### config.mk
export PLATFORM = ihp-sg13g2
export DESIGN_NAME = dram_pattern_master
export DESIGN_NICKNAME = d
export VERILOG_FILES = /design/src/rtl/dram_pattern_master.sv
export SDC_FILE = /design/constraint.sdc
export NUM_CORES = 1
export LEC_CHECK = 0
export ABC_AREA = 1
export BUFFER_PORTS_ARGS = -buffer_cell sg13g2_buf_4
export CORE_MARGIN = 22
export CORE_UTILIZATION = 55
export DETAILED_ROUTE_END_ITERATION = 7
export GPL_TIMING_DRIVEN = 0
export PLACE_DENSITY = 0.89
export RECOVER_POWER = 50
export SKIP_CTS_REPAIR_TIMING = 1
export SYNTH_ARGS = -nofsm -noshare
export SYNTH_HDL_FRONTEND = slang
export SYNTH_SLANG_ARGS = --single-unit
### constraint.sdc
create_clock -name sys_clk -period 3.77 [get_ports sys_clk]
set_input_delay 0.377 -clock sys_clk [delete_from_list [all_inputs] [get_ports sys_clk]]
set_output_delay 0.377 -clock sys_clk [all_outputs]
set_load 0.05 [all_outputs]
### src/rtl/dram_pattern_master.sv
// -----------------------------------------------------------------------------
// dram_pattern_master
//
// Wishbone initiator for the 256-bit DRAM wrapper slave port. A start pulse
// writes a deterministic pattern to N consecutive DRAM words. The master then
// reads the words back and compares each one with the pattern. When the run
// ends it reports pass/fail, the number of mismatching words, and the byte
// address of the first mismatch.
//
// Pattern: lane j of word k = (seed + k) ^ (j * 32'h01010101)
// Address: word k lives at base + k * ADDR_STRIDE (mod 2^32)
//
// Ports
//   sys_clk, rst_n        clock, asynchronous active-low reset
//   initialized_i         slave/DRAM ready
//   start_i               start pulse (sampled in IDLE only)
//   base_addr_i           byte address of word 0    (latched at start)
//   word_count_i          number of words N         (latched at start)
//   seed_i                pattern seed              (latched at start)
//   busy_o                run in progress
//   done_o                one-cycle end-of-run pulse
//   pass_o                last run clean            (held)
//   timeout_o             last run aborted on a timeout (held)
//   error_count_o         mismatching words, saturating (held)
//   first_err_addr_o      byte address of first mismatch, 0 if none (held)
//   cyc_o, stb_o, we_o    Wishbone control
//   addr_o, data_o        Wishbone byte address / write data
//   data_i, ack_i         Wishbone read data / single-cycle acknowledge
// -----------------------------------------------------------------------------
module dram_pattern_master #(
  parameter int          WORD_SIZE      = 256,
  parameter int          COUNT_WIDTH    = 16,
  parameter logic [31:0] ADDR_STRIDE    = 32'h80,
  parameter int          TIMEOUT_CYCLES = 4096
) (
  input  logic                   sys_clk,
  input  logic                   rst_n,
  input  logic                   initialized_i,
  input  logic                   start_i,
  input  logic [31:0]            base_addr_i,
  input  logic [COUNT_WIDTH-1:0] word_count_i,
  input  logic [31:0]            seed_i,
  output logic                   busy_o,
  output logic                   done_o,
  output logic                   pass_o,
  output logic                   timeout_o,
  output logic [COUNT_WIDTH-1:0] error_count_o,
  output logic [31:0]            first_err_addr_o,
  output logic                   cyc_o,
  output logic                   stb_o,
  output logic                   we_o,
  output logic [31:0]            addr_o,
  output logic [WORD_SIZE-1:0]   data_o,
  input  logic [WORD_SIZE-1:0]   data_i,
  input  logic                   ack_i
);

  localparam int                     LANES      = WORD_SIZE / 32;
  localparam int                     TIMER_W    = $clog2(TIMEOUT_CYCLES + 1);
  localparam logic [TIMER_W-1:0]     TIMER_LAST = TIMER_W'(TIMEOUT_CYCLES - 1);
  localparam logic [COUNT_WIDTH-1:0] CNT_ONE    = COUNT_WIDTH'(1);

  typedef enum logic [2:0] {
    S_IDLE,
    S_WAIT_INIT,
    S_WR_REQ,
    S_WR_NEXT,
    S_RD_REQ,
    S_RD_NEXT,
    S_FINISH
  } state_t;

  // Build the full word for a given per-word seed (seed + k).
  function automatic logic [WORD_SIZE-1:0] f_pattern(input logic [31:0] word_seed);
    logic [WORD_SIZE-1:0] w;
    w = '0;
    for (int j = 0; j < LANES; j++) begin
      w[j*32 +: 32] = word_seed ^ (32'(j) * 32'h0101_0101);
    end
    return w;
  endfunction

  state_t                 r_state;
  logic [31:0]            r_base;
  logic [31:0]            r_seed;
  logic [COUNT_WIDTH-1:0] r_count;
  logic [COUNT_WIDTH-1:0] r_k;
  logic [31:0]            r_cur_seed;   // seed + k for the word in flight
  logic [TIMER_W-1:0]     r_timer;
  logic                   r_cyc;
  logic                   r_stb;
  logic                   r_we;
  logic [31:0]            r_addr;
  logic [WORD_SIZE-1:0]   r_data;
  logic                   r_busy;
  logic                   r_done;
  logic                   r_pass;
  logic                   r_timeout;
  logic [COUNT_WIDTH-1:0] r_err_cnt;
  logic [31:0]            r_first_err_addr;

  logic w_last;
  logic w_timer_expired;
  logic w_mismatch;

  assign w_last          = (r_k == r_count - CNT_ONE);
  assign w_timer_expired = (r_timer == TIMER_LAST);
  // During reads r_data still holds the expected pattern for word k, so the
  // compare uses the same register that drives the write data.
  assign w_mismatch      = (data_i != r_data);

  always_ff @(posedge sys_clk or negedge rst_n) begin
    if (!rst_n) begin
      r_state          <= S_IDLE;
      r_base           <= '0;
      r_seed           <= '0;
      r_count          <= '0;
      r_k              <= '0;
      r_cur_seed       <= '0;
      r_timer          <= '0;
      r_cyc            <= 1'b0;
      r_stb            <= 1'b0;
      r_we             <= 1'b0;
      r_addr           <= '0;
      r_data           <= '0;
      r_busy           <= 1'b0;
      r_done           <= 1'b0;
      r_pass           <= 1'b0;
      r_timeout        <= 1'b0;
      r_err_cnt        <= '0;
      r_first_err_addr <= '0;
    end else begin
      // NOTE: every state register uses <= so that all branches read the
      // values from before this edge, whatever the statement order.
      r_done <= 1'b0;

      case (r_state)
        S_IDLE: begin
          if (start_i) begin
            r_base           <= base_addr_i;
            r_seed           <= seed_i;
            r_count          <= word_count_i;
            r_k              <= '0;
            r_cur_seed       <= seed_i;
            r_addr           <= base_addr_i;
            r_data           <= f_pattern(seed_i);
            r_err_cnt        <= '0;
            r_first_err_addr <= '0;
            r_pass           <= 1'b0;
            r_timeout        <= 1'b0;
            r_busy           <= 1'b1;
            r_state          <= S_WAIT_INIT;
          end
        end

        S_WAIT_INIT: begin
          if (initialized_i) begin
            if (r_count == '0) begin
              r_pass  <= 1'b1;
              r_done  <= 1'b1;
              r_state <= S_FINISH;
            end else begin
              r_cyc   <= 1'b1;
              r_stb   <= 1'b1;
              r_we    <= 1'b1;
              r_timer <= '0;
              r_state <= S_WR_REQ;
            end
          end
        end

        S_WR_REQ, S_RD_REQ: begin
          if (ack_i) begin
            r_cyc <= 1'b0;
            r_stb <= 1'b0;
            r_we  <= 1'b0;
            if (r_state == S_WR_REQ) begin
              r_state <= S_WR_NEXT;
            end else begin
              if (w_mismatch) begin
                if (r_err_cnt == '0) begin
                  r_first_err_addr <= r_addr;
                end
                if (r_err_cnt != '1) begin
                  r_err_cnt <= r_err_cnt + CNT_ONE;
                end
              end
              r_state <= S_RD_NEXT;
            end
          end else if (w_timer_expired) begin
            // Abandon the request: the slave never acknowledged it.
            r_cyc     <= 1'b0;
            r_stb     <= 1'b0;
            r_we      <= 1'b0;
            r_timeout <= 1'b1;
            r_pass    <= 1'b0;
            r_done    <= 1'b1;
            r_state   <= S_FINISH;
          end else begin
            r_timer <= r_timer + TIMER_W'(1);
          end
        end

        S_WR_NEXT: begin
          r_cyc   <= 1'b1;
          r_stb   <= 1'b1;
          r_timer <= '0;
          if (w_last) begin
            // Write phase complete: rewind to word 0 for the read-back.
            r_k        <= '0;
            r_cur_seed <= r_seed;
            r_addr     <= r_base;
            r_data     <= f_pattern(r_seed);
            r_we       <= 1'b0;
            r_state    <= S_RD_REQ;
          end else begin
            r_k        <= r_k + CNT_ONE;
            r_cur_seed <= r_cur_seed + 32'd1;
            r_addr     <= r_addr + ADDR_STRIDE;
            r_data     <= f_pattern(r_cur_seed + 32'd1);
            r_we       <= 1'b1;
            r_state    <= S_WR_REQ;
          end
        end

        S_RD_NEXT: begin
          if (w_last) begin
            r_pass  <= (r_err_cnt == '0);
            r_done  <= 1'b1;
            r_state <= S_FINISH;
          end else begin
            r_k        <= r_k + CNT_ONE;
            r_cur_seed <= r_cur_seed + 32'd1;
            r_addr     <= r_addr + ADDR_STRIDE;
            r_data     <= f_pattern(r_cur_seed + 32'd1);
            r_cyc      <= 1'b1;
            r_stb      <= 1'b1;
            r_we       <= 1'b0;
            r_timer    <= '0;
            r_state    <= S_RD_REQ;
          end
        end

        S_FINISH: begin
          r_busy  <= 1'b0;
          r_state <= S_IDLE;
        end

        default: r_state <= S_IDLE;
      endcase
    end
  end

  // Strobe is masked in the ack cycle so the slave never sees a second request
  // before the registered cyc/stb drop on the following edge.
  assign cyc_o            = r_cyc & ~ack_i;
  assign stb_o            = r_stb & ~ack_i;
  assign we_o             = r_we;
  assign addr_o           = r_addr;
  assign data_o           = r_data;
  assign busy_o           = r_busy;
  assign done_o           = r_done;
  assign pass_o           = r_pass;
  assign timeout_o        = r_timeout;
  assign error_count_o    = r_err_cnt;
  assign first_err_addr_o = r_first_err_addr;

endmodule

==> results.md, run 1 <==
* Number of cells on the worst reg-to-reg path at 21
* Fin area at 40,600 sq um
* Full die area at 76,260 sq um
* Total number of clock tree sinks at 242
* Worst Path Class, Setup: register to register
* Worst skew pair latency at 0.30 ns
* Number of cell rows at 61
* Max-Cap Viols at 0
* Wire length of the first global-routing pass at 157.6 mm
* Layout overhead on the synthesized area at 36.96%
* Kind of start point of the critical path: register
* Critical path required time at 3.91 ns
* Number of nets with antenna violations after detailed routing at 0
* Number of endpoints with negative hold slack in the final report at 0
* Leading cell types by total area after synthesis: sg13g2_dfrbpq_1, sg13g2_buf_1, sg13g2_xnor2_1
* Total gr overflow at 0
* Accumulated negative setup slack at 0 ns
* RD Place Congestion at 0.7614
* Clock network fraction of design power at 11.6%
* Pin count of the biggest net entering global routing at 9
* Iter 0 DRT Violations at 1,418
* Critical path data arrival time at 3.83 ns
* Status: finished, final reports clean
* Number of cells traversed by the worst hold path at 3
* Distinct cells, synth at 35
* Min Tclk post-route at 3.683 ns
* Yosys synthesis warning count at 1
* Chip Width at 276.2 um
* Netlist Area Pre-Place at 29,640 sq um
* Worst Skew at 0.01033 ns
* Min-delay src: word_count_i[3]
* Number of iterations in the first detailed-routing pass at 5
* Via Count at 18.67k
* Number of antenna diodes at 0
* Top cells by count, synth: sg13g2_buf_1, sg13g2_nand2_1, sg13g2_dfrbpq_1
* Flop pwr share at 29.6%
* End of the worst register-to-register path: first_err_addr_o[18]
* Clock tree from TritonCTS: built
* Total leakage power at 1138 nW
* Setup slack of the most critical reg-to-reg path at 0.09 ns
* Switching Fraction at 46.45%
* Pwr Density at 470.9 nW/um^2
* FF+latch count, synth at 242
* Part of the cycle the worst path needs at 97.70%
* Port Buffer Count at 682
* Post-CTS clock slew at the launch and capture registers of the worst setup and hold paths at 0.03 ns
* Cells after Synth at 2,121
* Root buffer cell: sg13g2_buf_8
* CTS max path bufs at 3
* Type of element capturing the critical path: register
* Max-fanout violation count at 0
* Area of placed instances at 40,590 sq um
* Max-slew violations at 0
* Maximum resistive drop on vdd at 12,900 uV
* Vias in the first global route at 17.55k
* Top flip-flop cell by instance count after synthesis: sg13g2_dfrbpq_1
* Tot GR Track Use at 18.94%
* Worst min-delay path category: primary input to register
* RSZ-0062 raised after global routing: no
* Share of Yosys cell area claimed by the top area cell type at 40.00%
* Share of cells above drive strength 1 at 19.73%
* Initial antenna violation count at 0
* Routed wire length per instance at 38.32 um
* Tap cells at 0
* Sequential element share of the synthesized area at 40.00%
* I/O pin count at 684
* Net switching power at 8.879 mW
* Final count of negative-setup-slack endpoints at 0
* Drc violations at 0
* Synth Area per Inst at 13.98 sq um
* Terminating pin of the worst hold path: r_count[3]
* Mean number of vias per cell at 6.240
* Cts bufs inserted at 40
* Wirelength, routed at 114.6 mm
* Cell internal pwr at 10.24 mW
* Final standard cell utilization of the core at 75.94%
* Nets at 3,332
* Beginning of the worst register-to-register path: r_cur_seed[7]
* Area of the core at 53,460 sq um
* Net count after synthesis at 2,462
* Final HPWL from detailed placement at 98.84 mm
* Number of H-tree branching levels at 3
* Max frequency at 271.5 MHz
* Top-count cell post-synth: sg13g2_buf_1
* Remaining max-slew budget at the tightest pin at 78.41%
* Cell accounting for the most synthesized area: sg13g2_dfrbpq_1
* Maximum net fanout on the critical path at 8
* Comb power frac at 58.7%
* Die Span Y at 276.2 um
* Actual slew at the worst max-slew pin at 0.5413 ns
* Initial standard-cell utilization of the core at 55.45%
[layout by cell type, fill, tap and decap left out, types with 107 or more instances in the layout]
cell	n
sg13g2_nand2_1	272
sg13g2_xor2_1	125
sg13g2_nand3_1	111
sg13g2_buf_1	673
sg13g2_nor2_1	146
sg13g2_buf_4	459
sg13g2_inv_1	176
sg13g2_xnor2_1	143
sg13g2_dfrbpq_1	242
sg13g2_o21ai_1	107
[per-stage QoR]
stage,std cells,total power [mW],hold WS (ns),worst slack [ns]
floorplan,2121,12.71,0.2615,1.202
global placement,2803,16.60,0.2725,0.6057
detailed placement,2948,17.42,0.2873,0.1589
CTS,2990,19.70,0.2226,0.1196
global route,2991,19.81,0.2124,0.008763
finish,2991,19.12,0.2487,0.08657
[metal layers]
metal | wire (um) | global-route usage (%) | vias to the layer above
Metal1 | - | - | 8592
Metal2 | 54250 | 46.28 | 8896
Metal3 | 50110 | 29.20 | 1132
Metal4 | 9917 | 2.300 | 45
Metal5 | 344 | 0.02249 | -
[critical path: stages (launching register included)]
cell	delay, ns
sg13g2_dfrbpq_1	0.24
sg13g2_buf_1	0.21
sg13g2_buf_1	0.24
sg13g2_buf_2	0.24
sg13g2_inv_1	0.08
sg13g2_nand2_1	0.04
sg13g2_nand3_1	0.11
sg13g2_nor3_1	0.13
sg13g2_nand4_1	0.20
sg13g2_nor4_1	0.25
sg13g2_nand4_1	0.17
sg13g2_nor4_1	0.18
sg13g2_nand3_1	0.31
sg13g2_and2_1	0.15
sg13g2_buf_1	0.10
sg13g2_nor2b_1	0.10
sg13g2_nor2_1	0.06
sg13g2_buf_1	0.18
sg13g2_buf_1	0.15
sg13g2_buf_1	0.21
sg13g2_nand2_1	0.10
sg13g2_o21ai_1	0.06
[cell type report]
cell class / instances / area (sq um)
Buffer: 347 / 2939
Multi-Input combinational cell: 1343 / 13800
Clock buffer: 42 / 1709
Fill cell: 2369 / 12860
Timing Repair Buffer: 828 / 9235
Inverter: 189 / 1056
Sequential cell: 242 / 11860
[how the worst max path moves through the flow]
stage / from / endpoint / depth (start not counted) / slack, ns
3_5_place_dp: r_count[0] / r_k[14] / 23 / 0.16
3_3_place_gp: r_state[2] / first_err_addr_o[14] / 19 / 0.61
6_report: r_cur_seed[7] / first_err_addr_o[18] / 21 / 0.09
2_1_floorplan: r_cur_seed[2] / r_cur_seed[29] / 20 / 1.20
4_1_cts: r_count[0] / r_k[14] / 23 / 0.12
5_1_grt: r_cur_seed[29] / first_err_addr_o[2] / 20 / 0.009
[state kept, by name, indices dropped and copies added (netlist names)]
register / flops
error_count_o: 16
pass_o: 1
r_count: 16
r_cur_seed: 31
we_o: 1
r_k: 16
data_o: 13
busy_o: 1
timeout_o: 1
addr_o: 32
r_timer: 13
first_err_addr_o: 32
r_base: 32
r_state: 3
r_stb: 1
r_seed: 32
done_o: 1
[cell families after synthesis]
| kind of cell | synth area share, % |
|---|---|
| mux | 2.938 |
| simple gates | 21.95 |
| compound gates | 8.507 |
| flops | 40.00 |
| buf+inv | 13.48 |
| xor+xnor | 13.12 |
[power groups by stage]
stage                     Sequential [mW]  Combinational (mW)  Clock [mW]
after floorplan                      6.46                6.25           0
after global placement               5.75                10.9           0
after detailed placement             5.69                11.7           0
after CTS                            5.68                11.8        2.20
after global routing                 5.73                11.8        2.28
final                                5.67                11.2        2.22
Power figures use the tool's default switching activity.
==> inputs of run 2 (changes only) <==
CORE_ASPECT_RATIO = 0.75   (was not set)
PLACE_DENSITY = 0.92   (was 0.89)
==> run 2 against run 1 <==
First-iteration DRC count increased by 34%. Clock skew barely moved. Combinational power is essentially flat. Utilization about the same. Fmax is 2.2% higher. Worst hold slack gained 0.0014 ns. Clock power hardly changed.
==> results.md, run 2 (synthesis gave the netlist of run 1 again) <==
* Tot GR Track Use at 19.63% (+0.68 points)
* Total number of clock tree sinks at 242 (unchanged)
* Final count of negative-setup-slack endpoints at 0 (unchanged)
* Final Non-Filler Cells at 2,992 (+0.033%)
* Fin area at 40,760 sq um (+0.40%)
* Kind of start point of the critical path: register
* Cell internal pwr at 10.30 mW (+0.67%)
* Number of endpoints with negative hold slack in the final report at 0 (unchanged)
* Fraction of Metal3 tracks used by global routing at 30.28% (+1.1 points)
* Max-fanout violation count at 0 (unchanged)
* Actual slew at the worst max-slew pin at 0.3887 ns (-0.1526 ns)
* Number of antenna diodes at 0 (unchanged)
* Nets at 3,333 (+0.030%)
* Busiest grt layer: Metal2
* Total leakage power at 1170 nW (+2.9%)
* Worst Path Class, Setup: register to register
* Max-Cap Viols at 0 (unchanged)
* Maximum resistive drop on vdd at 14,150 uV (+9.7%)
* RSZ-0062 raised after global routing: no
* Pin count of the biggest net entering global routing at 9 (unchanged)
* Net switching power at 9.024 mW (+1.6%)
* Switching Fraction at 46.68% (+0.24 points)
* Overall power at 19.33 mW (+1.1%)
* Delay contributed by the slowest stage of the critical path at 0.31 ns (about the same)
* Type of element capturing the critical path: register
* Area of placed instances at 40,590 sq um (unchanged)
* Metal2 Use GR at 46.13% (-0.15 points)
* Tap cells at 0 (unchanged)
* Initial antenna violation count at 0 (unchanged)
* Status: finished, final reports clean
* Area of the core at 53,660 sq um (+0.38%)
* Critical path required time at 3.91 ns (about the same)
* Clock tree from TritonCTS: built
* Number of cell rows at 53 (-13%)
* Setup WS pre-CTS at -0.02397 ns (-0.1829 ns)
* Metal4 Resource Use GR at 2.750% (+0.45 points)
* Remaining max-slew budget at the tightest pin at 84.50% (+6.1 points)
* Worst hold-check slack at 0.2501 ns (+0.001396 ns)
* Number of iterations in the first detailed-routing pass at 5 (unchanged)
* Flip-flop and latch area at 11,860 sq um (unchanged)
* Routed wire length per instance at 39.78 um (+3.8%)
* Wirelength, routed at 119.0 mm (+3.8%)
* Post-CTS clock slew at the launch and capture registers of the worst setup and hold paths at 0.03 ns (about the same)
* Area of the multi-input gates at 13,810 sq um (about the same)
* Dpl cells at 2,948 (unchanged)
* Share of cells above drive strength 1 at 20.55% (+0.83 points)
* Worst min-delay path category: primary input to register
* Via Count at 19.26k (+3.2%)
* RD Place Congestion at 0.7323 (-3.8%)
* Accumulated negative setup slack at 0 ns (unchanged)
* Root buffer cell: sg13g2_buf_8
* Leading cell type in the layout, fill and taps excluded: sg13g2_buf_1
* CP delay by family, top: buffers and inverters
* Number of H-tree branching levels at 3 (unchanged)
* Part of the cycle the worst path needs at 95.59% (-2.1 points)
* Number of fill cells in the layout at 2,258 (-4.7%)
* Final HPWL from detailed placement at 102.0 mm (+3.2%)
* Total gr overflow at 0 (unchanged)
* Critical path's most frequent cell: sg13g2_buf_1
* Cts bufs inserted at 40 (unchanged)
* Count of buffer and inverter cells on the critical path at 8 (unchanged)
* Slowest CP cell: sg13g2_buf_1
* Number of nets with antenna violations after detailed routing at 0 (unchanged)
* CTS max path bufs at 3 (unchanged)
* Layout overhead on the synthesized area at 37.51%
* Chip Width at 312.1 um (+13%)
* Worst skew pair latency at 0.30 ns (about the same)
* Critical path data arrival time at 3.75 ns (-0.08 ns)
* Pwr Density at 474.2 nW/um^2 (+0.72%)
* Maximum net fanout on the critical path at 8 (unchanged)
* Max-slew violations at 0 (unchanged)
* Most frequent cells in the layout: sg13g2_buf_1, sg13g2_buf_4, sg13g2_nand2_1, sg13g2_dfrbpq_1, sg13g2_inv_1
* Clock network fraction of design power at 11.6% (about the same)
* Final standard cell utilization of the core at 75.96% (about the same)
* Initial standard-cell utilization of the core at 55.24% (-0.21 points)
* Flop pwr share at 29.3% (-0.3 points)
* Vias in the first global route at 17.89k (+1.9%)
* Port Buffer Count at 682 (unchanged)
* Die Span Y at 245.1 um (-11%)
* I/O pin count at 684 (unchanged)
* Mean number of vias per cell at 6.435 (+3.1%)
* Min Tclk post-route at 3.604 ns (-0.07984 ns)
* Comb power frac at 59.2% (+0.5 points)
* Full die area at 76,470 sq um (+0.28%)
* Iter 0 DRT Violations at 1,899 (+34%)
* Chain of cells forming the critical path: buf_1, buf_1, buf_1, buf_1, xor2_1, nor4_1, nand4_1, nor4_1, nand3_1, and2_1, buf_1, nor2b_1, nor2_1, buf_1, buf_1, buf_1, nand2_1, o21ai_1
* Wire length of the first global-routing pass at 164.7 mm (+4.6%)
* Worst Skew at 0.01017 ns (-0.0001585 ns)
* Worst setup margin at 0.1664 ns (+0.07984 ns)
* Drc violations at 0 (unchanged)
* Max frequency at 277.5 MHz (+2.2%)
-- run 2: cell types whose count changed in the layout (fill, tap and decap cells not counted) --
cell,delta
sg13g2_nor3_2,+1
sg13g2_buf_2,+4
sg13g2_buf_1,-22
sg13g2_nor2_1,-1
sg13g2_nor2_2,+1
sg13g2_buf_4,+19
sg13g2_nor3_1,-1
-- run 2: final cells by class --
class	count	share of cell area (%)
clock buffer	42	4.193
multi-input combinational	1343	33.89
timing repair buffer	829	23.02
buffer	347	7.220
inverter	189	2.591
sequential	242	29.09
-- run 2: per-layer routing --
metal / wire [um] / vias to the layer above / part of all wire, %
Metal5: 2235 / - / 1.9
Metal1: - / 8587 / -
Metal2: 53200 / 9136 / 45
Metal4: 12200 / 86 / 10
Metal3: 51370 / 1446 / 43
-- run 2: power by group through the flow --
stage | Clock [mW] | Combinational [mW] | Sequential [mW]
6_report | 2.23 | 11.4 | 5.66
5_1_grt | 2.30 | 12.0 | 5.73
4_1_cts | 2.21 | 11.9 | 5.67
3_5_place_dp | 0 | 11.8 | 5.69
3_3_place_gp | 0 | 10.9 | 5.75
2_1_floorplan | 0 | 6.25 | 6.46
-- run 2: final timing paths --
kind                       cells after the start  slack [ns]       startpoint                   end
hold / removal                                 3        0.25  base_addr_i[19]            r_base[19]
max in group asynchronous                      6        2.14            rst_n            r_timer[5]
setup reg to reg                              18        0.17   r_cur_seed[22]  first_err_addr_o[16]
setup / recovery                              18        0.17   r_cur_seed[22]  first_err_addr_o[16]
hold reg to reg                                1        0.28       r_timer[4]            r_timer[4]
min in group asynchronous                      3        0.84            rst_n            r_seed[23]
-- run 2: worst reg2reg max path, stage by stage, from the launching register on --
cell and delay (ns):
sg13g2_dfrbpq_1 0.22, sg13g2_buf_1 0.24, sg13g2_buf_1 0.18, sg13g2_buf_1 0.20, sg13g2_buf_1 0.31, sg13g2_xor2_1 0.14
sg13g2_nor4_1 0.20, sg13g2_nand4_1 0.28, sg13g2_nor4_1 0.21, sg13g2_nand3_1 0.30, sg13g2_and2_1 0.15, sg13g2_buf_1 0.11
sg13g2_nor2b_1 0.11, sg13g2_nor2_1 0.07, sg13g2_buf_1 0.20, sg13g2_buf_1 0.16, sg13g2_buf_1 0.21, sg13g2_nand2_1 0.11
sg13g2_o21ai_1 0.08
==> inputs of run 3 (changes only) <==
CORE_UTILIZATION = 56   (was 55)
PLACE_DENSITY = 0.94   (was 0.92)
==> run 3 against run 2 <==
Cell count shrank 0.10%. Die area shrank 1.5%. Sequential power is essentially flat. Sequential share of layout area grew 0.061 points. Via count grew 0.48%. Worst hold slack gained 0.0096 ns.
==> results.md, run 3 (synthesis gave the netlist of run 1 again) <==
* Status: finished, final reports clean
* RSZ-0062 raised after global routing: no
* Total length of routed Metal4 wires at 12.01 mm (-1.5%)
* Pin count of the biggest net entering global routing at 9 (unchanged)
* Maximum resistive drop on vdd at 9275 uV (-34%)
* Critical path depth in cells at 21 (+3)
* Setup WS pre-CTS at 0.01029 ns (+0.03425 ns)
* Kind of start point of the critical path: register
* Remaining max-slew budget at the tightest pin at 83.47% (-1.0 points)
* RD Place Congestion at 0.7169 (-2.1%)
* End of the worst register-to-register path: first_err_addr_o[12]
* Number of endpoints with negative hold slack in the final report at 0 (unchanged)
* Drc violations at 0 (unchanged)
* Wire length of the first global-routing pass at 164.4 mm (-0.19%)
* Number of H-tree branching levels at 3 (unchanged)
* Total leakage power at 1090 nW (-6.8%)
* Leading cell type in the layout, fill and taps excluded: sg13g2_buf_1
* Max-slew violations at 0 (unchanged)
* CP delay by family, top: simple AND/OR/NAND/NOR gates
* Vias in the first global route at 17.86k (-0.13%)
* Dpl cells at 2,947 (-0.034%)
* Metal3 Routed Length at 52.58 mm (+2.3%)
* Layout overhead on the synthesized area at 37.22%
* Part of the cycle the worst path needs at 96.08% (+0.49 points)
* Port Buffer Count at 682 (unchanged)
* I/O pin count at 684 (unchanged)
* Worst Path Class, Setup: register to register
* Pwr Density at 476.2 nW/um^2 (+0.42%)
* Terminating pin of the worst hold path: r_count[6]
* Worst Skew at 0.006767 ns (-0.003403 ns)
* Chain of cells forming the critical path: buf_1, buf_1, buf_2, inv_1, nand2_1, nand3_1, nor3_1, nand4_1, nor4_1, nand4_1, nor4_1, nand3_1, and2_1, buf_1, nor2b_1, nor2_1, buf_1, buf_1, buf_1, nand2_1, o21ai_1
* Critical path's most frequent cell: sg13g2_buf_1
* Wirelength, routed at 120.1 mm (+0.92%)
* Max-fanout violation count at 0 (unchanged)
* Iter 0 DRT Violations at 1,893 (-0.32%)
* Setup slack of the most critical reg-to-reg path at 0.15 ns (-0.02 ns)
* Beginning of the worst register-to-register path: r_cur_seed[7]
* Nets at 3,330 (-0.090%)
* Full die area at 75,320 sq um (-1.5%)
* Final HPWL from detailed placement at 102.2 mm (+0.21%)
* Number of cells traversed by the worst hold path at 3 (unchanged)
* Initial standard-cell utilization of the core at 56.81% (+1.6 points)
* Share of cells above drive strength 1 at 20.27% (-0.28 points)
* Worst setup margin at 0.1479 ns (-0.01852 ns)
* Number of cells on the worst reg-to-reg path at 21 (+3)
* Cts bufs inserted at 40 (unchanged)
* Area of the core at 52,170 sq um (-2.8%)
* Number of antenna diodes at 0 (unchanged)
* Tot GR Track Use at 20.09% (+0.47 points)
* Final Non-Filler Cells at 2,989 (-0.10%)
* Routed wire length per instance at 40.18 um (+1.0%)
* Type of element capturing the critical path: register
* Min-delay src: word_count_i[6]
* Total number of clock tree sinks at 242 (unchanged)
* Tap cells at 0 (unchanged)
* Slowest CP cell: sg13g2_nand3_1
* Initial antenna violation count at 0 (unchanged)
* Mean number of vias per cell at 6.473 (+0.58%)
* Number of iterations in the first detailed-routing pass at 7 (+2)
* Worst hold-check slack at 0.2596 ns (+0.009572 ns)
* Delay contributed by the slowest stage of the critical path at 0.29 ns (-0.02 ns)
* Root buffer cell: sg13g2_buf_8
* Critical path data arrival time at 3.77 ns (+0.02 ns)
* Total gr overflow at 0 (unchanged)
* Min Tclk post-route at 3.622 ns (+0.01852 ns)
* Most frequent cells in the layout: sg13g2_buf_1, sg13g2_buf_4, sg13g2_nand2_1, sg13g2_dfrbpq_1, sg13g2_inv_1
* Actual slew at the worst max-slew pin at 0.4144 ns (+0.02571 ns)
* Final count of negative-setup-slack endpoints at 0 (unchanged)
* Count of buffer and inverter cells on the critical path at 8 (unchanged)
* Max-Cap Viols at 0 (unchanged)
* Post-CTS clock slew at the launch and capture registers of the worst setup and hold paths at 0.03 ns (about the same)
* Worst skew pair latency at 0.29 ns (about the same)
* Maximum net fanout on the critical path at 8 (unchanged)
* Via Count at 19.35k (+0.48%)
* Max frequency at 276.1 MHz (-0.51%)
* Critical path required time at 3.92 ns (about the same)
* Chip Width at 309.7 um (-0.77%)
* Number of nets with antenna violations after detailed routing at 0 (unchanged)
* Number of fill cells in the layout at 2,124 (-5.9%)
* Worst min-delay path category: primary input to register
* CTS max path bufs at 3 (unchanged)
* Number of cell rows at 52 (-1.9%)
* WL Metal2 at 54.18 mm (+1.8%)
* Clock tree from TritonCTS: built
* Die Span Y at 243.2 um (-0.74%)
## run 3: cell count changes in the layout (fill, tap and decap cells not counted)
| cell | delta |
|---|---|
| sg13g2_nor4_1 | -1 |
| sg13g2_nor2_1 | +1 |
| sg13g2_buf_4 | -9 |
| sg13g2_buf_1 | +5 |
| sg13g2_nor3_2 | -1 |
| sg13g2_nor2_2 | -1 |
| sg13g2_nor4_2 | +1 |
| sg13g2_buf_2 | +1 |
| sg13g2_nor3_1 | +1 |
## run 3: tightest hold or removal path, delay by kind of cell
kind | cells | cell delay, ns
compound gates | 1 | 0.04
buf+inv | 1 | 0.06
simple gates | 1 | 0.03
## run 3: worst max path at each step
stage,endpoint,from
after floorplan,r_cur_seed[29],r_cur_seed[2]
after global routing,first_err_addr_o[13],r_cur_seed[7]
after CTS,first_err_addr_o[12],r_cur_seed[11]
final,first_err_addr_o[12],r_cur_seed[7]
after detailed placement,first_err_addr_o[12],r_cur_seed[11]
after global placement,first_err_addr_o[11],r_cur_seed[14]
## run 3: report_power, final
part	internal (mW)	switching, mW
sequential	5.11	0.537
clock	1.45	0.784
combinational	3.72	7.77
## run 3: metrics by stage
| stage | util [%] | cell area, sq um | power (mW) | setup TNS [ns] |
|---|---|---|---|---|
| final | 77.96 | 40680 | 19.37 | 0 |
| after global routing | 77.96 | 40680 | 20.01 | 0 |
| after CTS | 81.06 | 42300 | 19.82 | -0.06914 |
| after detailed placement | 77.79 | 40590 | 17.50 | 0 |
| after global placement | 75.79 | 39540 | 16.61 | 0 |
| after floorplan | - | 29640 | 12.71 | 0 |
## run 3: cell type report
cell class              instances  area (sq um)  share of cell area, %
plain buffers                 347          2941                  7.231
inverters                     189          1056                  2.596
flip-flops and latches        242         11860                  29.15
clock buffers                  42          1709                  4.202
multi-input cells            1343         13810                  33.96
repair buffers                826          9301                  22.87
## run 3: metal layers
metal / track usage [%] / up-vias / part of all wire, %
Metal1: - / 8594 / -
Metal2: 47.50 / 9243 / 45
Metal3: 31.61 / 1437 / 44
Metal4: 2.977 / 73 / 10
Metal5: 0.4493 / - / 1.1
